--- src/rtl/axi_uart_pkg.sv ---
// Shared types for the AXI-Lite to 16-bit SRAM bridge: FSM states, grant
// tracking and AXI response codes.
package axi_uart_pkg;

  typedef enum logic [2:0] {
    S_IDLE      = 3'd0,
    S_WRITE     = 3'd1,
    S_WRESP     = 3'd2,
    S_READ      = 3'd3,
    S_READ_WAIT = 3'd4,
    S_RRESP     = 3'd5
  } state_e;

  // Which transaction type won the most recent arbitration.
  typedef enum logic {
    GRANT_WRITE = 1'b0,
    GRANT_READ  = 1'b1
  } grant_e;

  localparam logic [1:0] RESP_OKAY   = 2'b00;
  localparam logic [1:0] RESP_SLVERR = 2'b10;

  // Only full-halfword writes are accepted; partial strobes are rejected.
  function automatic logic strobe_ok(input logic [1:0] strb);
    return strb == 2'b11;
  endfunction

endpackage

--- src/rtl/axil_sram_slave_if.sv ---
// AXI4-Lite channel bundle between a master and the SRAM bridge.
interface axil_sram_slave_if #(
  parameter int unsigned C_S_AXI_ADDR_WIDTH = 20,
  parameter int unsigned C_S_AXI_DATA_WIDTH = 32
);

  logic [C_S_AXI_ADDR_WIDTH-1:0]   S_AXI_AWADDR;
  logic                            S_AXI_AWVALID;
  logic                            S_AXI_AWREADY;
  logic [C_S_AXI_DATA_WIDTH-1:0]   S_AXI_WDATA;
  logic [C_S_AXI_DATA_WIDTH/8-1:0] S_AXI_WSTRB;
  logic                            S_AXI_WVALID;
  logic                            S_AXI_WREADY;
  logic [1:0]                      S_AXI_BRESP;
  logic                            S_AXI_BVALID;
  logic                            S_AXI_BREADY;
  logic [C_S_AXI_ADDR_WIDTH-1:0]   S_AXI_ARADDR;
  logic                            S_AXI_ARVALID;
  logic                            S_AXI_ARREADY;
  logic [C_S_AXI_DATA_WIDTH-1:0]   S_AXI_RDATA;
  logic [1:0]                      S_AXI_RRESP;
  logic                            S_AXI_RVALID;
  logic                            S_AXI_RREADY;

  modport master (
    output S_AXI_AWADDR, S_AXI_AWVALID, S_AXI_WDATA, S_AXI_WSTRB, S_AXI_WVALID,
    output S_AXI_BREADY, S_AXI_ARADDR, S_AXI_ARVALID, S_AXI_RREADY,
    input  S_AXI_AWREADY, S_AXI_WREADY, S_AXI_BRESP, S_AXI_BVALID,
    input  S_AXI_ARREADY, S_AXI_RDATA, S_AXI_RRESP, S_AXI_RVALID
  );

  modport slave (
    input  S_AXI_AWADDR, S_AXI_AWVALID, S_AXI_WDATA, S_AXI_WSTRB, S_AXI_WVALID,
    input  S_AXI_BREADY, S_AXI_ARADDR, S_AXI_ARVALID, S_AXI_RREADY,
    output S_AXI_AWREADY, S_AXI_WREADY, S_AXI_BRESP, S_AXI_BVALID,
    output S_AXI_ARREADY, S_AXI_RDATA, S_AXI_RRESP, S_AXI_RVALID
  );

endinterface

--- src/rtl/axil_sram_slave.sv ---
// AXI4-Lite slave bridging 32-bit AXI accesses onto a 16-bit single-port
// SRAM. One transaction in flight; simultaneous read/write requests are
// arbitrated round-robin. Only the low halfword of the data bus is stored.
module axil_sram_slave
  import axi_uart_pkg::*;
#(
  parameter int unsigned C_S_AXI_ADDR_WIDTH = 20,
  parameter int unsigned C_S_AXI_DATA_WIDTH = 32,
  parameter int unsigned MEMORY_ADDR_WIDTH  = 18,
  parameter int unsigned MEMORY_DATA_WIDTH  = 16
) (
  input  logic                         S_AXI_ACLK,
  input  logic                         S_AXI_ARESETN,
  axil_sram_slave_if.slave             s_axi,
  output logic [MEMORY_ADDR_WIDTH-1:0] SRAM_address,
  output logic [MEMORY_DATA_WIDTH-1:0] SRAM_write_data,
  input  logic [MEMORY_DATA_WIDTH-1:0] SRAM_read_data,
  output logic                         SRAM_we_n
);

  localparam int unsigned AW = C_S_AXI_ADDR_WIDTH;
  localparam int unsigned DW = C_S_AXI_DATA_WIDTH;
  localparam int unsigned MA = MEMORY_ADDR_WIDTH;
  localparam int unsigned MD = MEMORY_DATA_WIDTH;

  state_e          state_q;
  grant_e          last_grant_q;
  logic            awready_q;
  logic            wready_q;
  logic            arready_q;
  logic            bvalid_q;
  logic [1:0]      bresp_q;
  logic            rvalid_q;
  logic [1:0]      rresp_q;
  logic [DW-1:0]   rdata_q;
  logic [MA-1:0]   sram_addr_q;
  logic [MD-1:0]   sram_wdata_q;
  logic            sram_we_n_q;

  logic            wr_elig;
  logic            rd_elig;
  logic            grant_wr;
  logic            grant_rd;
  logic            aw_ok;
  logic            ar_ok;

  // Halfword-aligned and inside the SRAM window (all upper address bits zero).
  function automatic logic addr_in_range(input logic [AW-1:0] addr);
    return (addr[0] == 1'b0) && ((addr >> (MA + 1)) == '0);
  endfunction

  // Request eligibility and round-robin arbitration; write wins ties when a
  // read was granted last.
  assign wr_elig  = s_axi.S_AXI_AWVALID & s_axi.S_AXI_WVALID;
  assign rd_elig  = s_axi.S_AXI_ARVALID;
  assign grant_wr = wr_elig & (~rd_elig | (last_grant_q == GRANT_READ));
  assign grant_rd = rd_elig & ~grant_wr;

  assign aw_ok = addr_in_range(s_axi.S_AXI_AWADDR) & strobe_ok(s_axi.S_AXI_WSTRB[1:0]);
  assign ar_ok = addr_in_range(s_axi.S_AXI_ARADDR);

  // Transaction FSM: READY pulse, SRAM access, then hold response until accepted.
  always_ff @(posedge S_AXI_ACLK or negedge S_AXI_ARESETN) begin
    if (!S_AXI_ARESETN) begin
      state_q      <= S_IDLE;
      last_grant_q <= GRANT_READ;
      awready_q    <= 1'b0;
      wready_q     <= 1'b0;
      arready_q    <= 1'b0;
      bvalid_q     <= 1'b0;
      bresp_q      <= RESP_OKAY;
      rvalid_q     <= 1'b0;
      rresp_q      <= RESP_OKAY;
      rdata_q      <= '0;
      sram_addr_q  <= '0;
      sram_wdata_q <= '0;
      sram_we_n_q  <= 1'b1;
    end else begin
      awready_q   <= 1'b0;
      wready_q    <= 1'b0;
      arready_q   <= 1'b0;
      sram_we_n_q <= 1'b1;
      case (state_q)
        S_IDLE: begin
          if (awready_q) begin
            // Write handshake completes this cycle; the payload is on the bus.
            if (aw_ok) begin
              sram_addr_q  <= s_axi.S_AXI_AWADDR[MA:1];
              sram_wdata_q <= s_axi.S_AXI_WDATA[MD-1:0];
              sram_we_n_q  <= 1'b0;
              state_q      <= S_WRITE;
            end else begin
              bvalid_q <= 1'b1;
              bresp_q  <= RESP_SLVERR;
              state_q  <= S_WRESP;
            end
          end else if (arready_q) begin
            if (ar_ok) begin
              sram_addr_q <= s_axi.S_AXI_ARADDR[MA:1];
              state_q     <= S_READ;
            end else begin
              rvalid_q <= 1'b1;
              rresp_q  <= RESP_SLVERR;
              rdata_q  <= '0;
              state_q  <= S_RRESP;
            end
          end else if (grant_wr) begin
            awready_q    <= 1'b1;
            wready_q     <= 1'b1;
            last_grant_q <= GRANT_WRITE;
          end else if (grant_rd) begin
            arready_q    <= 1'b1;
            last_grant_q <= GRANT_READ;
          end
        end
        S_WRITE: begin
          bvalid_q <= 1'b1;
          bresp_q  <= RESP_OKAY;
          state_q  <= S_WRESP;
        end
        S_WRESP: begin
          if (s_axi.S_AXI_BREADY) begin
            bvalid_q <= 1'b0;
            state_q  <= S_IDLE;
          end
        end
        S_READ: begin
          state_q <= S_READ_WAIT;
        end
        S_READ_WAIT: begin
          rdata_q  <= DW'(SRAM_read_data);
          rvalid_q <= 1'b1;
          rresp_q  <= RESP_OKAY;
          state_q  <= S_RRESP;
        end
        S_RRESP: begin
          if (s_axi.S_AXI_RREADY) begin
            rvalid_q <= 1'b0;
            state_q  <= S_IDLE;
          end
        end
        default: begin
          state_q <= S_IDLE;
        end
      endcase
    end
  end

  assign s_axi.S_AXI_AWREADY = awready_q;
  assign s_axi.S_AXI_WREADY  = wready_q;
  assign s_axi.S_AXI_ARREADY = arready_q;
  assign s_axi.S_AXI_BVALID  = bvalid_q;
  assign s_axi.S_AXI_BRESP   = bresp_q;
  assign s_axi.S_AXI_RVALID  = rvalid_q;
  assign s_axi.S_AXI_RRESP   = rresp_q;
  assign s_axi.S_AXI_RDATA   = rdata_q;

  assign SRAM_address    = sram_addr_q;
  assign SRAM_write_data = sram_wdata_q;
  assign SRAM_we_n       = sram_we_n_q;

  // Upper data lanes and strobes are intentionally ignored.
  logic unused_bits;
  assign unused_bits = ^{s_axi.S_AXI_WDATA[DW-1:MD], s_axi.S_AXI_WSTRB[DW/8-1:2]};

endmodule

--- src/flat_wrapper.sv ---
// flat-port wrapper written by rule: the top's interface ports become plain ports
module axil_sram_slave_flat import axi_uart_pkg::*;
#(
  parameter int unsigned C_S_AXI_ADDR_WIDTH = 20,
  parameter int unsigned C_S_AXI_DATA_WIDTH = 32,
  parameter int unsigned MEMORY_ADDR_WIDTH  = 18,
  parameter int unsigned MEMORY_DATA_WIDTH  = 16
)
  (S_AXI_ACLK, S_AXI_ARESETN, SRAM_address, SRAM_write_data, SRAM_read_data, SRAM_we_n, s_axi_S_AXI_AWADDR, s_axi_S_AXI_AWVALID, s_axi_S_AXI_WDATA, s_axi_S_AXI_WSTRB, s_axi_S_AXI_WVALID, s_axi_S_AXI_BREADY, s_axi_S_AXI_ARADDR, s_axi_S_AXI_ARVALID, s_axi_S_AXI_RREADY, s_axi_S_AXI_AWREADY, s_axi_S_AXI_WREADY, s_axi_S_AXI_BRESP, s_axi_S_AXI_BVALID, s_axi_S_AXI_ARREADY, s_axi_S_AXI_RDATA, s_axi_S_AXI_RRESP, s_axi_S_AXI_RVALID);
  axil_sram_slave_if #(.C_S_AXI_ADDR_WIDTH(C_S_AXI_ADDR_WIDTH), .C_S_AXI_DATA_WIDTH(C_S_AXI_DATA_WIDTH)) s_axi_i ();
  input  logic S_AXI_ACLK;
  input  logic S_AXI_ARESETN;
  output logic [MEMORY_ADDR_WIDTH-1:0] SRAM_address;
  output logic [MEMORY_DATA_WIDTH-1:0] SRAM_write_data;
  input  logic [MEMORY_DATA_WIDTH-1:0] SRAM_read_data;
  output logic SRAM_we_n;
  input wire logic [$bits(s_axi_i.S_AXI_AWADDR)-1:0] s_axi_S_AXI_AWADDR;
  input wire logic [$bits(s_axi_i.S_AXI_AWVALID)-1:0] s_axi_S_AXI_AWVALID;
  input wire logic [$bits(s_axi_i.S_AXI_WDATA)-1:0] s_axi_S_AXI_WDATA;
  input wire logic [$bits(s_axi_i.S_AXI_WSTRB)-1:0] s_axi_S_AXI_WSTRB;
  input wire logic [$bits(s_axi_i.S_AXI_WVALID)-1:0] s_axi_S_AXI_WVALID;
  input wire logic [$bits(s_axi_i.S_AXI_BREADY)-1:0] s_axi_S_AXI_BREADY;
  input wire logic [$bits(s_axi_i.S_AXI_ARADDR)-1:0] s_axi_S_AXI_ARADDR;
  input wire logic [$bits(s_axi_i.S_AXI_ARVALID)-1:0] s_axi_S_AXI_ARVALID;
  input wire logic [$bits(s_axi_i.S_AXI_RREADY)-1:0] s_axi_S_AXI_RREADY;
  output wire logic [$bits(s_axi_i.S_AXI_AWREADY)-1:0] s_axi_S_AXI_AWREADY;
  output wire logic [$bits(s_axi_i.S_AXI_WREADY)-1:0] s_axi_S_AXI_WREADY;
  output wire logic [$bits(s_axi_i.S_AXI_BRESP)-1:0] s_axi_S_AXI_BRESP;
  output wire logic [$bits(s_axi_i.S_AXI_BVALID)-1:0] s_axi_S_AXI_BVALID;
  output wire logic [$bits(s_axi_i.S_AXI_ARREADY)-1:0] s_axi_S_AXI_ARREADY;
  output wire logic [$bits(s_axi_i.S_AXI_RDATA)-1:0] s_axi_S_AXI_RDATA;
  output wire logic [$bits(s_axi_i.S_AXI_RRESP)-1:0] s_axi_S_AXI_RRESP;
  output wire logic [$bits(s_axi_i.S_AXI_RVALID)-1:0] s_axi_S_AXI_RVALID;
  assign s_axi_i.S_AXI_AWADDR = s_axi_S_AXI_AWADDR;
  assign s_axi_i.S_AXI_AWVALID = s_axi_S_AXI_AWVALID;
  assign s_axi_i.S_AXI_WDATA = s_axi_S_AXI_WDATA;
  assign s_axi_i.S_AXI_WSTRB = s_axi_S_AXI_WSTRB;
  assign s_axi_i.S_AXI_WVALID = s_axi_S_AXI_WVALID;
  assign s_axi_i.S_AXI_BREADY = s_axi_S_AXI_BREADY;
  assign s_axi_i.S_AXI_ARADDR = s_axi_S_AXI_ARADDR;
  assign s_axi_i.S_AXI_ARVALID = s_axi_S_AXI_ARVALID;
  assign s_axi_i.S_AXI_RREADY = s_axi_S_AXI_RREADY;
  assign s_axi_S_AXI_AWREADY = s_axi_i.S_AXI_AWREADY;
  assign s_axi_S_AXI_WREADY = s_axi_i.S_AXI_WREADY;
  assign s_axi_S_AXI_BRESP = s_axi_i.S_AXI_BRESP;
  assign s_axi_S_AXI_BVALID = s_axi_i.S_AXI_BVALID;
  assign s_axi_S_AXI_ARREADY = s_axi_i.S_AXI_ARREADY;
  assign s_axi_S_AXI_RDATA = s_axi_i.S_AXI_RDATA;
  assign s_axi_S_AXI_RRESP = s_axi_i.S_AXI_RRESP;
  assign s_axi_S_AXI_RVALID = s_axi_i.S_AXI_RVALID;
  axil_sram_slave #(.C_S_AXI_ADDR_WIDTH(C_S_AXI_ADDR_WIDTH), .C_S_AXI_DATA_WIDTH(C_S_AXI_DATA_WIDTH), .MEMORY_ADDR_WIDTH(MEMORY_ADDR_WIDTH), .MEMORY_DATA_WIDTH(MEMORY_DATA_WIDTH)) u_core (.S_AXI_ACLK(S_AXI_ACLK), .S_AXI_ARESETN(S_AXI_ARESETN), .s_axi(s_axi_i), .SRAM_address(SRAM_address), .SRAM_write_data(SRAM_write_data), .SRAM_read_data(SRAM_read_data), .SRAM_we_n(SRAM_we_n));
endmodule
--- config.mk ---
export PLATFORM = ihp-sg13g2
export DESIGN_NAME = axil_sram_slave_flat
export DESIGN_NICKNAME = d
export VERILOG_FILES = /design/src/rtl/axi_uart_pkg.sv /design/src/rtl/axil_sram_slave_if.sv /design/src/rtl/axil_sram_slave.sv /design/src/flat_wrapper.sv
export SDC_FILE = /design/constraint.sdc
export NUM_CORES = 1
export LEC_CHECK = 0
export BUFFER_PORTS_ARGS = -buffer_cell sg13g2_buf_2
export CORE_UTILIZATION = 46
export DETAILED_ROUTE_END_ITERATION = 6
export GPL_TIMING_DRIVEN = 0
export HOLD_SLACK_MARGIN = 0.15
export PLACE_DENSITY = 0.82
export SYNTH_ARGS = -nofsm -noshare
export SYNTH_HDL_FRONTEND = slang
export SYNTH_SLANG_ARGS = --single-unit
--- constraint.sdc ---
create_clock -name S_AXI_ACLK -period 1.1 [get_ports S_AXI_ACLK]
set_input_delay 0.165 -clock S_AXI_ACLK [delete_from_list [all_inputs] [get_ports S_AXI_ACLK]]
set_output_delay 0.165 -clock S_AXI_ACLK [all_outputs]
set_load 0.01 [all_outputs]
==> metrics, run 1 <==
Yosys cell types 25; Mapped Area 5210 um2; global-route wire length before repair 24800 um; status complete, but fails checks; H-tree depth 4; Root Buffer buf_4; static leakage 235 nW; Core ar. 10800 um2; Hold Fails Final Rpt 0; cell family with most CP delay buffers and inverters; max_slew headroom 88.7%; die footprint 20000 um2; crit path setup slack, layout -56.9 ps; Placer Congestion 0.569; Slowest cell on crit path dfrbpq_2; via count 3135; FMAX 0.864 GHz; DRC violations left 0; total power 9.03 mW; Total GRT Usage 11.5%; Crit path required time 1300 ps; placed cell areas 6740 um2; Layout Cells excl Fill 548; area added between synthesis and finish 69.2%; register area share after synthesis 57.3%; dpl hpwl 10100 um; fin nets 646; CP peak stage delay 210 ps; Routed Antenna Nets 0; arrival time worst endpoint 1360 ps; Buffers on Ports 138; Final Setup Violations 19; Die Width 141 um; Ports 175; Worst Path Buf+Inv 5; worst-skew pair later-pin latency 330 ps; CTS tree done; First DRT Iteration DRCs 261; total CTS buffers 17; Synth Area per Inst 20.4 um2; PwrDens 1020 nW/um2; max-fanout violation count 1; Reg clk slew, reported paths 30 ps; placed insts 431; synth warn 1; well tap count 0; crit path time final 1160 ps; RSZ-0062 raised after global routing yes; WS Path Type reg -> reg; DR pass1 iterations 4; synthesized instance count 255; Avg WL per Cell 33.4 um; CP Max Fanout 8; share of layout cells above drive strength 1 34.5%; Tcrit/Tclk final 105%; final core occ 81.4%; Hold Crit Class in -> async; failing checks fanout limit, setup timing; CP endpoint kind register; n_diodes 0; Post-Layout Inst Area 8820 um2; max cap viols 0; site row count 27; Clock Sinks 61; number of global-route vias before repair 3129; total grt overflow 0; peak supply drop 11.0 mV; CTS Buffer Depth 2; Via density 5.72; fin. max-slew vios 0; Die H 141 um; Starting Density 48.1%; Synth Register Bits 61; largest net degree at the start of global routing 17; worst-path cell chain buf_8, nor3_2, buf_1, nand2b_1, buf_8, buf_16, buf_16, mux2_1; setup slack at placement -637 ps; initial antenna violation count 0; Least-Margin Pin Slew 283 ps; startpoint types register; clock skew 5.93 ps; WL final 18300 um
==> path summary, 6_finish.rpt <==
path | startpoint | to | slack [ps] | cells after the start
setup / recovery | u_core.state_q[0]$_DFFE_PN0P_ | u_core.SRAM_write_data[12]$_DFFE_PN0P_ | -60 | 8
setup reg to reg | u_core.state_q[0]$_DFFE_PN0P_ | u_core.SRAM_write_data[12]$_DFFE_PN0P_ | -60 | 8
hold reg to reg | u_core.s_axi.S_AXI_RDATA[5]$_DFFE_PN0P_ | u_core.s_axi.S_AXI_RDATA[5]$_DFFE_PN0P_ | 290 | 2
hold / removal | S_AXI_ARESETN | u_core.s_axi.S_AXI_RDATA[6]$_DFFE_PN0P_ | 180 | 2
max in group asynchronous | S_AXI_ARESETN | u_core.state_q[0]$_DFFE_PN0P_ | 290 | 4
min in group S_AXI_ACLK | s_axi_S_AXI_ARADDR[19] | u_core.state_q[2]$_DFFE_PN0P_ | 230 | 4
==> report_power, final <==
part / switching [mW] / internal [mW] / total [mW]
combinational: 1.30 / 1.47 / 2.77
clock: 0.683 / 1.10 / 1.79
sequential: 0.342 / 4.13 / 4.47
==> routing by layer <==
layer,track usage [%],vias to the layer above,routed length (um)
Metal3,16.8,147,7710
Metal1,-,1464,-
Metal5,0,-,58
Metal2,29.8,1520,9610
Metal4,0.953,4,931
==> sequential cells by signal, indices dropped and copies added, names as in the netlist <==
signal,flops
u_core.s_axi.S_AXI_RRESP,1
u_core.s_axi.S_AXI_RVALID,1
u_core.s_axi.S_AXI_BVALID,1
u_core.s_axi.S_AXI_BRESP,1
u_core.s_axi.S_AXI_RDATA,16
u_core.SRAM_write_data,16
u_core.SRAM_address,18
u_core.SRAM_we_n,1
u_core.s_axi.S_AXI_ARREADY,1
u_core.last_grant_q,1
u_core.state_q,3
u_core.s_axi.S_AXI_AWREADY,1
==> through the flow <==
stage               hold slack (ps)  setup TNS (ps)
global route                    179           -2390
floorplan                       241               0
finish                          181            -347
detailed placement              283          -13460
global placement                277           -2750
CTS                             151               0
==> area by class of cell <==
| cell class | count | area (um2) |
|---|---|---|
| Buffer | 30 | 361 |
| Multi-Input combinational cell | 149 | 1800 |
| Clock buffer | 17 | 392 |
| Timing Repair Buffer | 260 | 3070 |
| Clock inverter | 3 | 16.3 |
| Fill cell | 333 | 2010 |
| Sequential cell | 61 | 2990 |
| Inverter | 10 | 54.4 |
| Tie cell | 18 | 131 |
==> cells by family after synthesis <==
family | Yosys count | share of synthesized area (%)
buf+inv | 44 | 8.39
simple gates | 64 | 9.89
mux | 53 | 18.4
other cells | 1 | 0.139
compound gates | 32 | 5.81
flops | 61 | 57.3
==> worst reg2reg max path: cells and delay by family, from the launching register on <==
kind	cells	stage delay [ps]
buffers and inverters	5	460
flip-flops	1	210
AND/OR/NAND/NOR	2	210
multiplexers	1	160
==> placed cells by master, fill, tap and decap left out, types with 2 or more instances in the layout <==
| cell | count |
|---|---|
| a21oi_1 | 4 |
| a22oi_1 | 4 |
| buf_1 | 49 |
| buf_16 | 4 |
| buf_2 | 144 |
| buf_4 | 6 |
| buf_8 | 27 |
| dfrbpq_1 | 59 |
| dfrbpq_2 | 2 |
| dlygate4sd3_1 | 77 |
| inv_1 | 13 |
| mux2_1 | 53 |
| nand2_1 | 36 |
| nand2b_1 | 2 |
| nand3_1 | 4 |
| nand4_1 | 2 |
| nor2_1 | 8 |
| nor2_2 | 2 |
| nor2b_1 | 2 |
| nor3_2 | 2 |
| o21ai_1 | 22 |
| or2_1 | 2 |
| tielo | 18 |
==> timing repair <==
| item | in CTS | in global routing |
|---|---|---|
| hold endpoints to repair | 59 | 1 |
| pin swaps | 3 | 5 |
| setup buffers | 16 | 8 |
| gates resized for setup | 32 | 15 |
| setup endpoints to repair | 44 | 52 |
| hold buffers | 76 | 1 |
==> Yosys cell counts <==
library cell / count / share of area (%)
dfrbpq_1: 61 / 57
mux2_1: 53 / 18
nand2_1: 36 / 5.0
o21ai_1: 22 / 3.8
buf_1: 21 / 2.9
inv_1: 10 / 1.0
nor2_1: 9 / 1.3
buf_2: 7 / 1.2
a21oi_1: 5 / 0.87
a22oi_1: 4 / 0.83
nand3_1: 4 / 0.70
nor2b_1: 3 / 0.52
buf_16: 2 / 1.7
buf_4: 2 / 0.56
buf_8: 2 / 0.91
nand2b_1: 2 / 0.35
nand4_1: 2 / 0.42
nor3_1: 2 / 0.35
or2_1: 2 / 0.35
a221oi_1: 1 / 0.28
and2_1: 1 / 0.17
nand3b_1: 1 / 0.24
nor2_2: 1 / 0.21
nor3_2: 1 / 0.31
tielo: 1 / 0.14
Note: power is estimated with default switching activity, not from simulation.
==> run 2, diff against run 1 <==
ABC_AREA = 1   (was unset)
PLACE_DENSITY = 0.81   (was 0.82)
==> metrics, run 2 <==
status complete, but fails checks; failing checks fanout limit, setup timing; Via density 5.33 (-6.9%); Avg WL per Cell 26.2 um (-22%); Sw Share 25.8% (+0.035 points); setup slack at placement -356 ps (+281 ps); Ports 175 (unchanged); Hold WS 219 ps (+38.0 ps); First DRT Iteration DRCs 234 (-10%); share of the synthesized area in the top cell type 56.1% (-1.2 points); worst-path cell chain buf_8, nand3_1, nand2_2, buf_8, nand2_2, buf_8, buf_8, buf_8, nand2_2, nand2_2; Slowest cell on crit path dfrbpq_2; Hold Crit Class in -> async; top cells by instance count after synthesis nand2_1, dfrbpq_1, inv_1, o21ai_1, nand3_1; CP dominant cell by count buf_8; cell family with most CP delay buffers and inverters; fin. max-slew vios 0 (unchanged); dpl hpwl 10200 um (about the same); Synth Area per Inst 15.9 um2 (-22%); CP peak stage delay 190 ps (-20 ps); Least-Margin Pin Slew 287 ps (+3.08 ps); max cap viols 0 (unchanged); worst-skew pair later-pin latency 330 ps (about the same); WL final 16400 um (-11%); static leakage 242 nW (+3.0%); max_slew headroom 88.6% (-0.12 points); peak supply drop 19.1 mV (+73%); Yosys cell types 20 (-20%); Internal 6.40 mW (-4.6%); CP Max Fanout 8 (unchanged); DRC violations left 0 (unchanged); most frequent cells in the layout buf_2, nand2_1, dlygate4sd3_1; share of layout cells above drive strength 1 33.3% (-1.2 points); Die Width 143 um (+0.80%); Hold Fails Final Rpt 0 (unchanged); CTS Buffer Depth 2 (unchanged); number of global-route vias before repair 3291 (+5.2%); CTS tree done; Reg clk slew, reported paths 30 ps (about the same); Synth Register Bits 61 (unchanged); Core ar. 11300 um2 (+4.6%); Die H 143 um (+0.80%); Total GRT Usage 10.8% (-0.67 points); Crit path required time 1310 ps (about the same); dominant synthesized flop cell dfrbpq_1; DR pass1 iterations 4 (unchanged); max reg flops 18 (unchanged); WS Path Type reg -> reg; FMAX 0.899 GHz (+4.0%); area added between synthesis and finish 66.1%; total grt overflow 0 (unchanged); placed cell areas 6860 um2 (+1.7%); startpoint types register; CP endpoint kind register; commonest non-fill, non-tap cell in the layout buf_2; Layout Cells excl Fill 624 (+14%); crit path setup slack, layout -12.0 ps (+44.9 ps); largest net degree at the start of global routing 17 (unchanged); PwrDens 975 nW/um2 (-4.8%); Post-Layout Inst Area 8840 um2 (+0.27%); Buffers on Ports 138 (unchanged); Final Setup Violations 4 (-15); Reg power frac 50.0% (+0.5 points); initial antenna violation count 0 (unchanged); max-fanout violation count 1 (unchanged); synthesized instance count 335 (+31%); via count 3324 (+6.0%); register area share after synthesis 56.1% (-1.2 points); total CTS buffers 17 (unchanged); Placer Congestion 0.530 (-6.8%); RSZ-0062 raised after global routing yes; most common cell in the synthesized netlist nand2_1; Clock Sinks 61 (unchanged); placed insts 512 (+19%); synth warn 1 (unchanged); Tcrit/Tclk final 101% (-4.1 points); Comb power frac 29.8% (-0.9 points); clock skew 4.55 ps (-1.38 ps); well tap count 0 (unchanged); Starting Density 47.0% (-1.2 points); crit path time final 1110 ps (-44.9 ps); Worst Path Buf+Inv 5 (unchanged); Mapped Area 5320 um2 (+2.1%); arrival time worst endpoint 1320 ps (-40 ps); die footprint 20300 um2 (+1.6%); Routed Antenna Nets 0 (unchanged); site row count 28 (+3.7%); Clk pwr share 20.2% (+0.4 points); n_diodes 0 (unchanged); global-route wire length before repair 23500 um (-5.0%); Root Buffer buf_4; H-tree depth 4 (unchanged); fin nets 722 (+12%); post-synth top area cell dfrbpq_1; Sw Pwr 2.23 mW (-4.4%); Synth area leaders dfrbpq_1, nand2_1, mux2_1
## run 2: changes by cell type in the layout (fill, tap and decap cells not counted), moves of 4 or more
cell and change:
nand2_1 +42, inv_1 +37, mux2_1 -35, nand3_1 +22, nand2_2 +19, o21ai_1 +12
buf_2 +6, a22oi_1 -4
## run 2: worst paths after layout
kind / from / endpoint / slack (ps) / cells after the start
setup reg to reg: u_core.s_axi.S_AXI_AWREADY$_DFF_PN0_ / u_core.SRAM_address[8]$_DFFE_PN0P_ / -10 / 10
hold / removal: S_AXI_ARESETN / u_core.SRAM_we_n$_DFF_PN1_ / 220 / 2
hold reg to reg: u_core.SRAM_address[10]$_DFFE_PN0P_ / u_core.SRAM_address[10]$_DFFE_PN0P_ / 280 / 2
max in group asynchronous: S_AXI_ARESETN / u_core.SRAM_address[13]$_DFFE_PN0P_ / 200 / 4
setup / recovery: u_core.s_axi.S_AXI_AWREADY$_DFF_PN0_ / u_core.SRAM_address[8]$_DFFE_PN0P_ / -10 / 10
min in group S_AXI_ACLK: s_axi_S_AXI_WSTRB[0] / u_core.s_axi.S_AXI_BRESP[1]$_DFFE_PN0P_ / 230 / 6
## run 2: cell type report
| cell class | instances | area, um2 |
|---|---|---|
| sequential | 61 | 2990 |
| timing repair buffer | 252 | 2920 |
| fill | 468 | 2490 |
| multi-input combinational | 192 | 1800 |
| clock buffer | 17 | 392 |
| buffer | 31 | 308 |
| inverter | 50 | 285 |
| tie | 18 | 131 |
| clock inverter | 3 | 16.3 |
## run 2: kinds of logic after synthesis
kind of cell           Yosys count  share of synthesized area [%]
multiplexers                    18                           6.13
AND/OR/NAND/NOR                136                           20.8
other                            1                          0.136
flip-flops                      61                           56.1
AO/OA/AOI/OAI                   38                           6.54
buffers and inverters           81                           10.2
## run 2: what timing repair did
action                     4_1_cts  5_1_grt
hold endpoints to repair        57        0
setup buffers                    9        9
setup endpoints to repair       42       29
resized for setup               24       20
pin swaps                        5        8
hold buffers                    74        0
## run 2: through the flow
| step | utilization, % | setup TNS, ps | power, mW |
|---|---|---|---|
| after global routing | 78.0 | -926 | 9.04 |
| after detailed placement | 60.5 | -6660 | 6.32 |
| after floorplan | - | 0 | 5.36 |
| final | 78.0 | -17.8 | 8.62 |
| after CTS | 76.3 | 0 | 8.38 |
| after global placement | 59.1 | -1440 | 6.19 |
## run 2: power groups by stage
stage          registers (mW)  clock network [mW]  logic, mW
6_report                 4.31                1.74       2.57
5_1_grt                  4.36                1.87       2.82
4_1_cts                  4.29                1.75       2.34
3_5_place_dp             4.31                   0       2.01
3_3_place_gp             4.29                   0       1.90
2_1_floorplan            4.41                   0      0.949
## run 2: per-layer routing
layer / up-vias / routed length, um / global-route usage [%]
Metal3: 183 / 5490 / 13.1
Metal5: - / 3 / 0
Metal2: 1503 / 9430 / 31.5
Metal4: 2 / 1430 / 0.945
Metal1: 1636 / - / -
==> run 3, diff against run 2 <==
RECOVER_POWER = 100   (was unset)
==> metrics, run 3 (synthesis results as in run 2) <==
Starting Density 47.0% (unchanged); number of global-route vias before repair 3291 (unchanged); fin. max-slew vios 0 (unchanged); Via density 5.31 (-0.36%); Clock Sinks 61 (unchanged); Sw Pwr 2.21 mW (-0.72%); initial antenna violation count 0 (unchanged); dpl hpwl 10200 um (unchanged); worst-path cell chain buf_8, nand3_1, nand2_2, buf_8, nand2_2, buf_8, buf_8, buf_8, nand2_2, nand2_2; Die H 143 um (unchanged); CP dominant cell by count buf_8; First DRT Iteration DRCs 205 (-12%); WS Path Type reg -> reg; Hold Fails Final Rpt 0 (unchanged); max cap viols 0 (unchanged); status complete, but fails checks; reg2reg start u_core.s_axi.S_AXI_AWREADY$_DFF_PN0_; Register-to-Register Path Depth 10 (unchanged); final core occ 77.1% (-0.93 points); Core ar. 11300 um2 (unchanged); Final Setup Violations 2 (-2); DR pass1 iterations 4 (unchanged); most frequent cells in the layout buf_1, buf_2, nand2_1; share of layout cells above drive strength 1 24.0% (-9.3 points); via count 3312 (-0.36%); Reg power frac 50.7% (+0.7 points); fin nets 722 (unchanged); CTS Buffer Depth 2 (unchanged); startpoint types register; WL final 16300 um (-0.56%); max reg flops 18 (unchanged); Root Buffer buf_4; max-fanout violation count 1 (unchanged); n_diodes 0 (unchanged); well tap count 0 (unchanged); PwrDens 971 nW/um2 (-0.47%); worst-skew pair later-pin latency 330 ps (about the same); CTS tree done; worst hold start s_axi_S_AXI_WSTRB[0]; site row count 28 (unchanged); FMAX 0.903 GHz (+0.38%); failing checks fanout limit, setup timing; static leakage 241 nW (-0.47%); DRC violations left 0 (unchanged); Clk pwr share 20.5% (+0.3 points); CP peak stage delay 190 ps (about the same); Slowest cell on crit path dfrbpq_2; Hold WS 239 ps (+20.1 ps); Buffers on Ports 138 (unchanged); Min-Delay Endpoint u_core.s_axi.S_AXI_BRESP[1]$_DFFE_PN0P_; Placer Congestion 0.530 (unchanged); Comb power frac 28.8% (-1.0 points); Routed Antenna Nets 0 (unchanged); H-tree depth 4 (unchanged); Internal 6.27 mW (-2.0%); die footprint 20300 um2 (unchanged); commonest non-fill, non-tap cell in the layout buf_1; total power 8.48 mW (-1.7%); Die Width 143 um (unchanged); Total GRT Usage 10.8% (unchanged); hold path depth 6; global-route wire length before repair 23500 um (unchanged); Reg clk slew, reported paths 30 ps (about the same); max_slew headroom 88.7% (+0.17 points); Crit path required time 1310 ps (about the same); CP Max Fanout 8 (unchanged); crit path setup slack, layout -7.85 ps (+4.18 ps); CP endpoint kind register; Sw Share 26.1% (+0.24 points); largest net degree at the start of global routing 17 (unchanged); R2R setup slack -8 ps (about the same); Worst Path Buf+Inv 5 (unchanged); Fill cells 496 (+6.0%); Tcrit/Tclk final 101% (-0.38 points); crit path time final 1110 ps (-4.18 ps); RR Endpoint u_core.SRAM_address[8]$_DFFE_PN0P_; area added between synthesis and finish 64.1%; total CTS buffers 17 (unchanged); Least-Margin Pin Slew 282 ps (-4.18 ps); Hold Crit Class in -> reg; Ports 175 (unchanged); clock skew 4.65 ps (+0.0950 ps); arrival time worst endpoint 1320 ps (about the same); Avg WL per Cell 26.1 um (-0.56%); peak supply drop 19.1 mV (about the same); total grt overflow 0 (unchanged); cell family with most CP delay buffers and inverters; RSZ-0062 raised after global routing yes
[run 3: cell types whose count changed in the layout (fill, tap and decap cells not counted)]
cell | previous run | this run
buf_1 | 46 | 104
buf_2 | 150 | 92
[run 3: final cells by class]
| type | count | area [um2] | area share [%] |
|---|---|---|---|
| Multi-Input combinational cell | 192 | 1800 | 20.6 |
| Sequential cell | 61 | 2990 | 34.3 |
| Inverter | 50 | 285 | 3.26 |
| Clock buffer | 17 | 392 | 4.49 |
| Timing Repair Buffer | 252 | 2810 | 32.2 |
| Buffer | 31 | 308 | 3.53 |
| Clock inverter | 3 | 16.3 | 0.187 |
| Tie cell | 18 | 131 | 1.50 |
[run 3: power groups by stage]
| stage | clock network [mW] | registers (mW) | logic, mW |
|---|---|---|---|
| floorplan | 0 | 4.41 | 0.949 |
| global placement | 0 | 4.29 | 1.90 |
| detailed placement | 0 | 4.31 | 2.01 |
| CTS | 1.75 | 4.29 | 2.34 |
| global route | 1.87 | 4.35 | 2.69 |
| finish | 1.74 | 4.30 | 2.44 |
[run 3: layer usage]
layer	GRT usage (%)	wire length (um)	vias up
Metal5	0	35	-
Metal2	31.5	9350	1506
Metal1	-	-	1639
Metal3	13.1	5510	165
Metal4	0.945	1370	2
[run 3: how the worst max path moves through the flow]
stage | from | end | slack (ps) | depth (start not counted)
5_1_grt | u_core.s_axi.S_AXI_AWREADY$_DFF_PN0_ | u_core.SRAM_address[12]$_DFFE_PN0P_ | -60 | 10
2_1_floorplan | u_core.s_axi.S_AXI_AWREADY$_DFF_PN0_ | u_core.SRAM_address[10]$_DFFE_PN0P_ | 140 | 7
6_report | u_core.s_axi.S_AXI_AWREADY$_DFF_PN0_ | u_core.SRAM_address[8]$_DFFE_PN0P_ | -8 | 10
4_1_cts | u_core.state_q[1]$_DFFE_PN0P_ | u_core.s_axi.S_AXI_RDATA[12]$_DFFE_PN0P_ | 8 | 8
3_5_place_dp | u_core.s_axi.S_AXI_AWREADY$_DFF_PN0_ | u_core.SRAM_address[9]$_DFFE_PN0P_ | -360 | 10
3_3_place_gp | S_AXI_ARESETN | u_core.s_axi.S_AXI_RDATA[7]$_DFFE_PN0P_ | -30 | 1
[run 3: repair_timing]
action,in CTS,in global routing
setup endpoints to repair,42,29
resized for setup,24,20
endpoints found under the hold margin,57,0
hold buffers,74,0
cloned,0,0
setup buffers,9,9
pin swaps,5,8
[run 3: worst reg2reg max path, delay by kind of cell (launching register included)]
| family | cells | stage delay (ps) |
|---|---|---|
| buffers and inverters | 5 | 420 |
| flip-flops | 1 | 190 |
| AND/OR/NAND/NOR | 5 | 400 |
[run 3: stage by stage]
stage          setup TNS (ps)  area (um2)  cells  setup WS, ps
5_1_grt                  -925        8740    624         -58.4
2_1_floorplan               0        5450    352           140
6_report                -12.4        8740    624         -7.85
3_3_place_gp            -1440        6700    490         -32.7
4_1_cts                     0        8640    615          7.74
3_5_place_dp            -6660        6860    512          -356
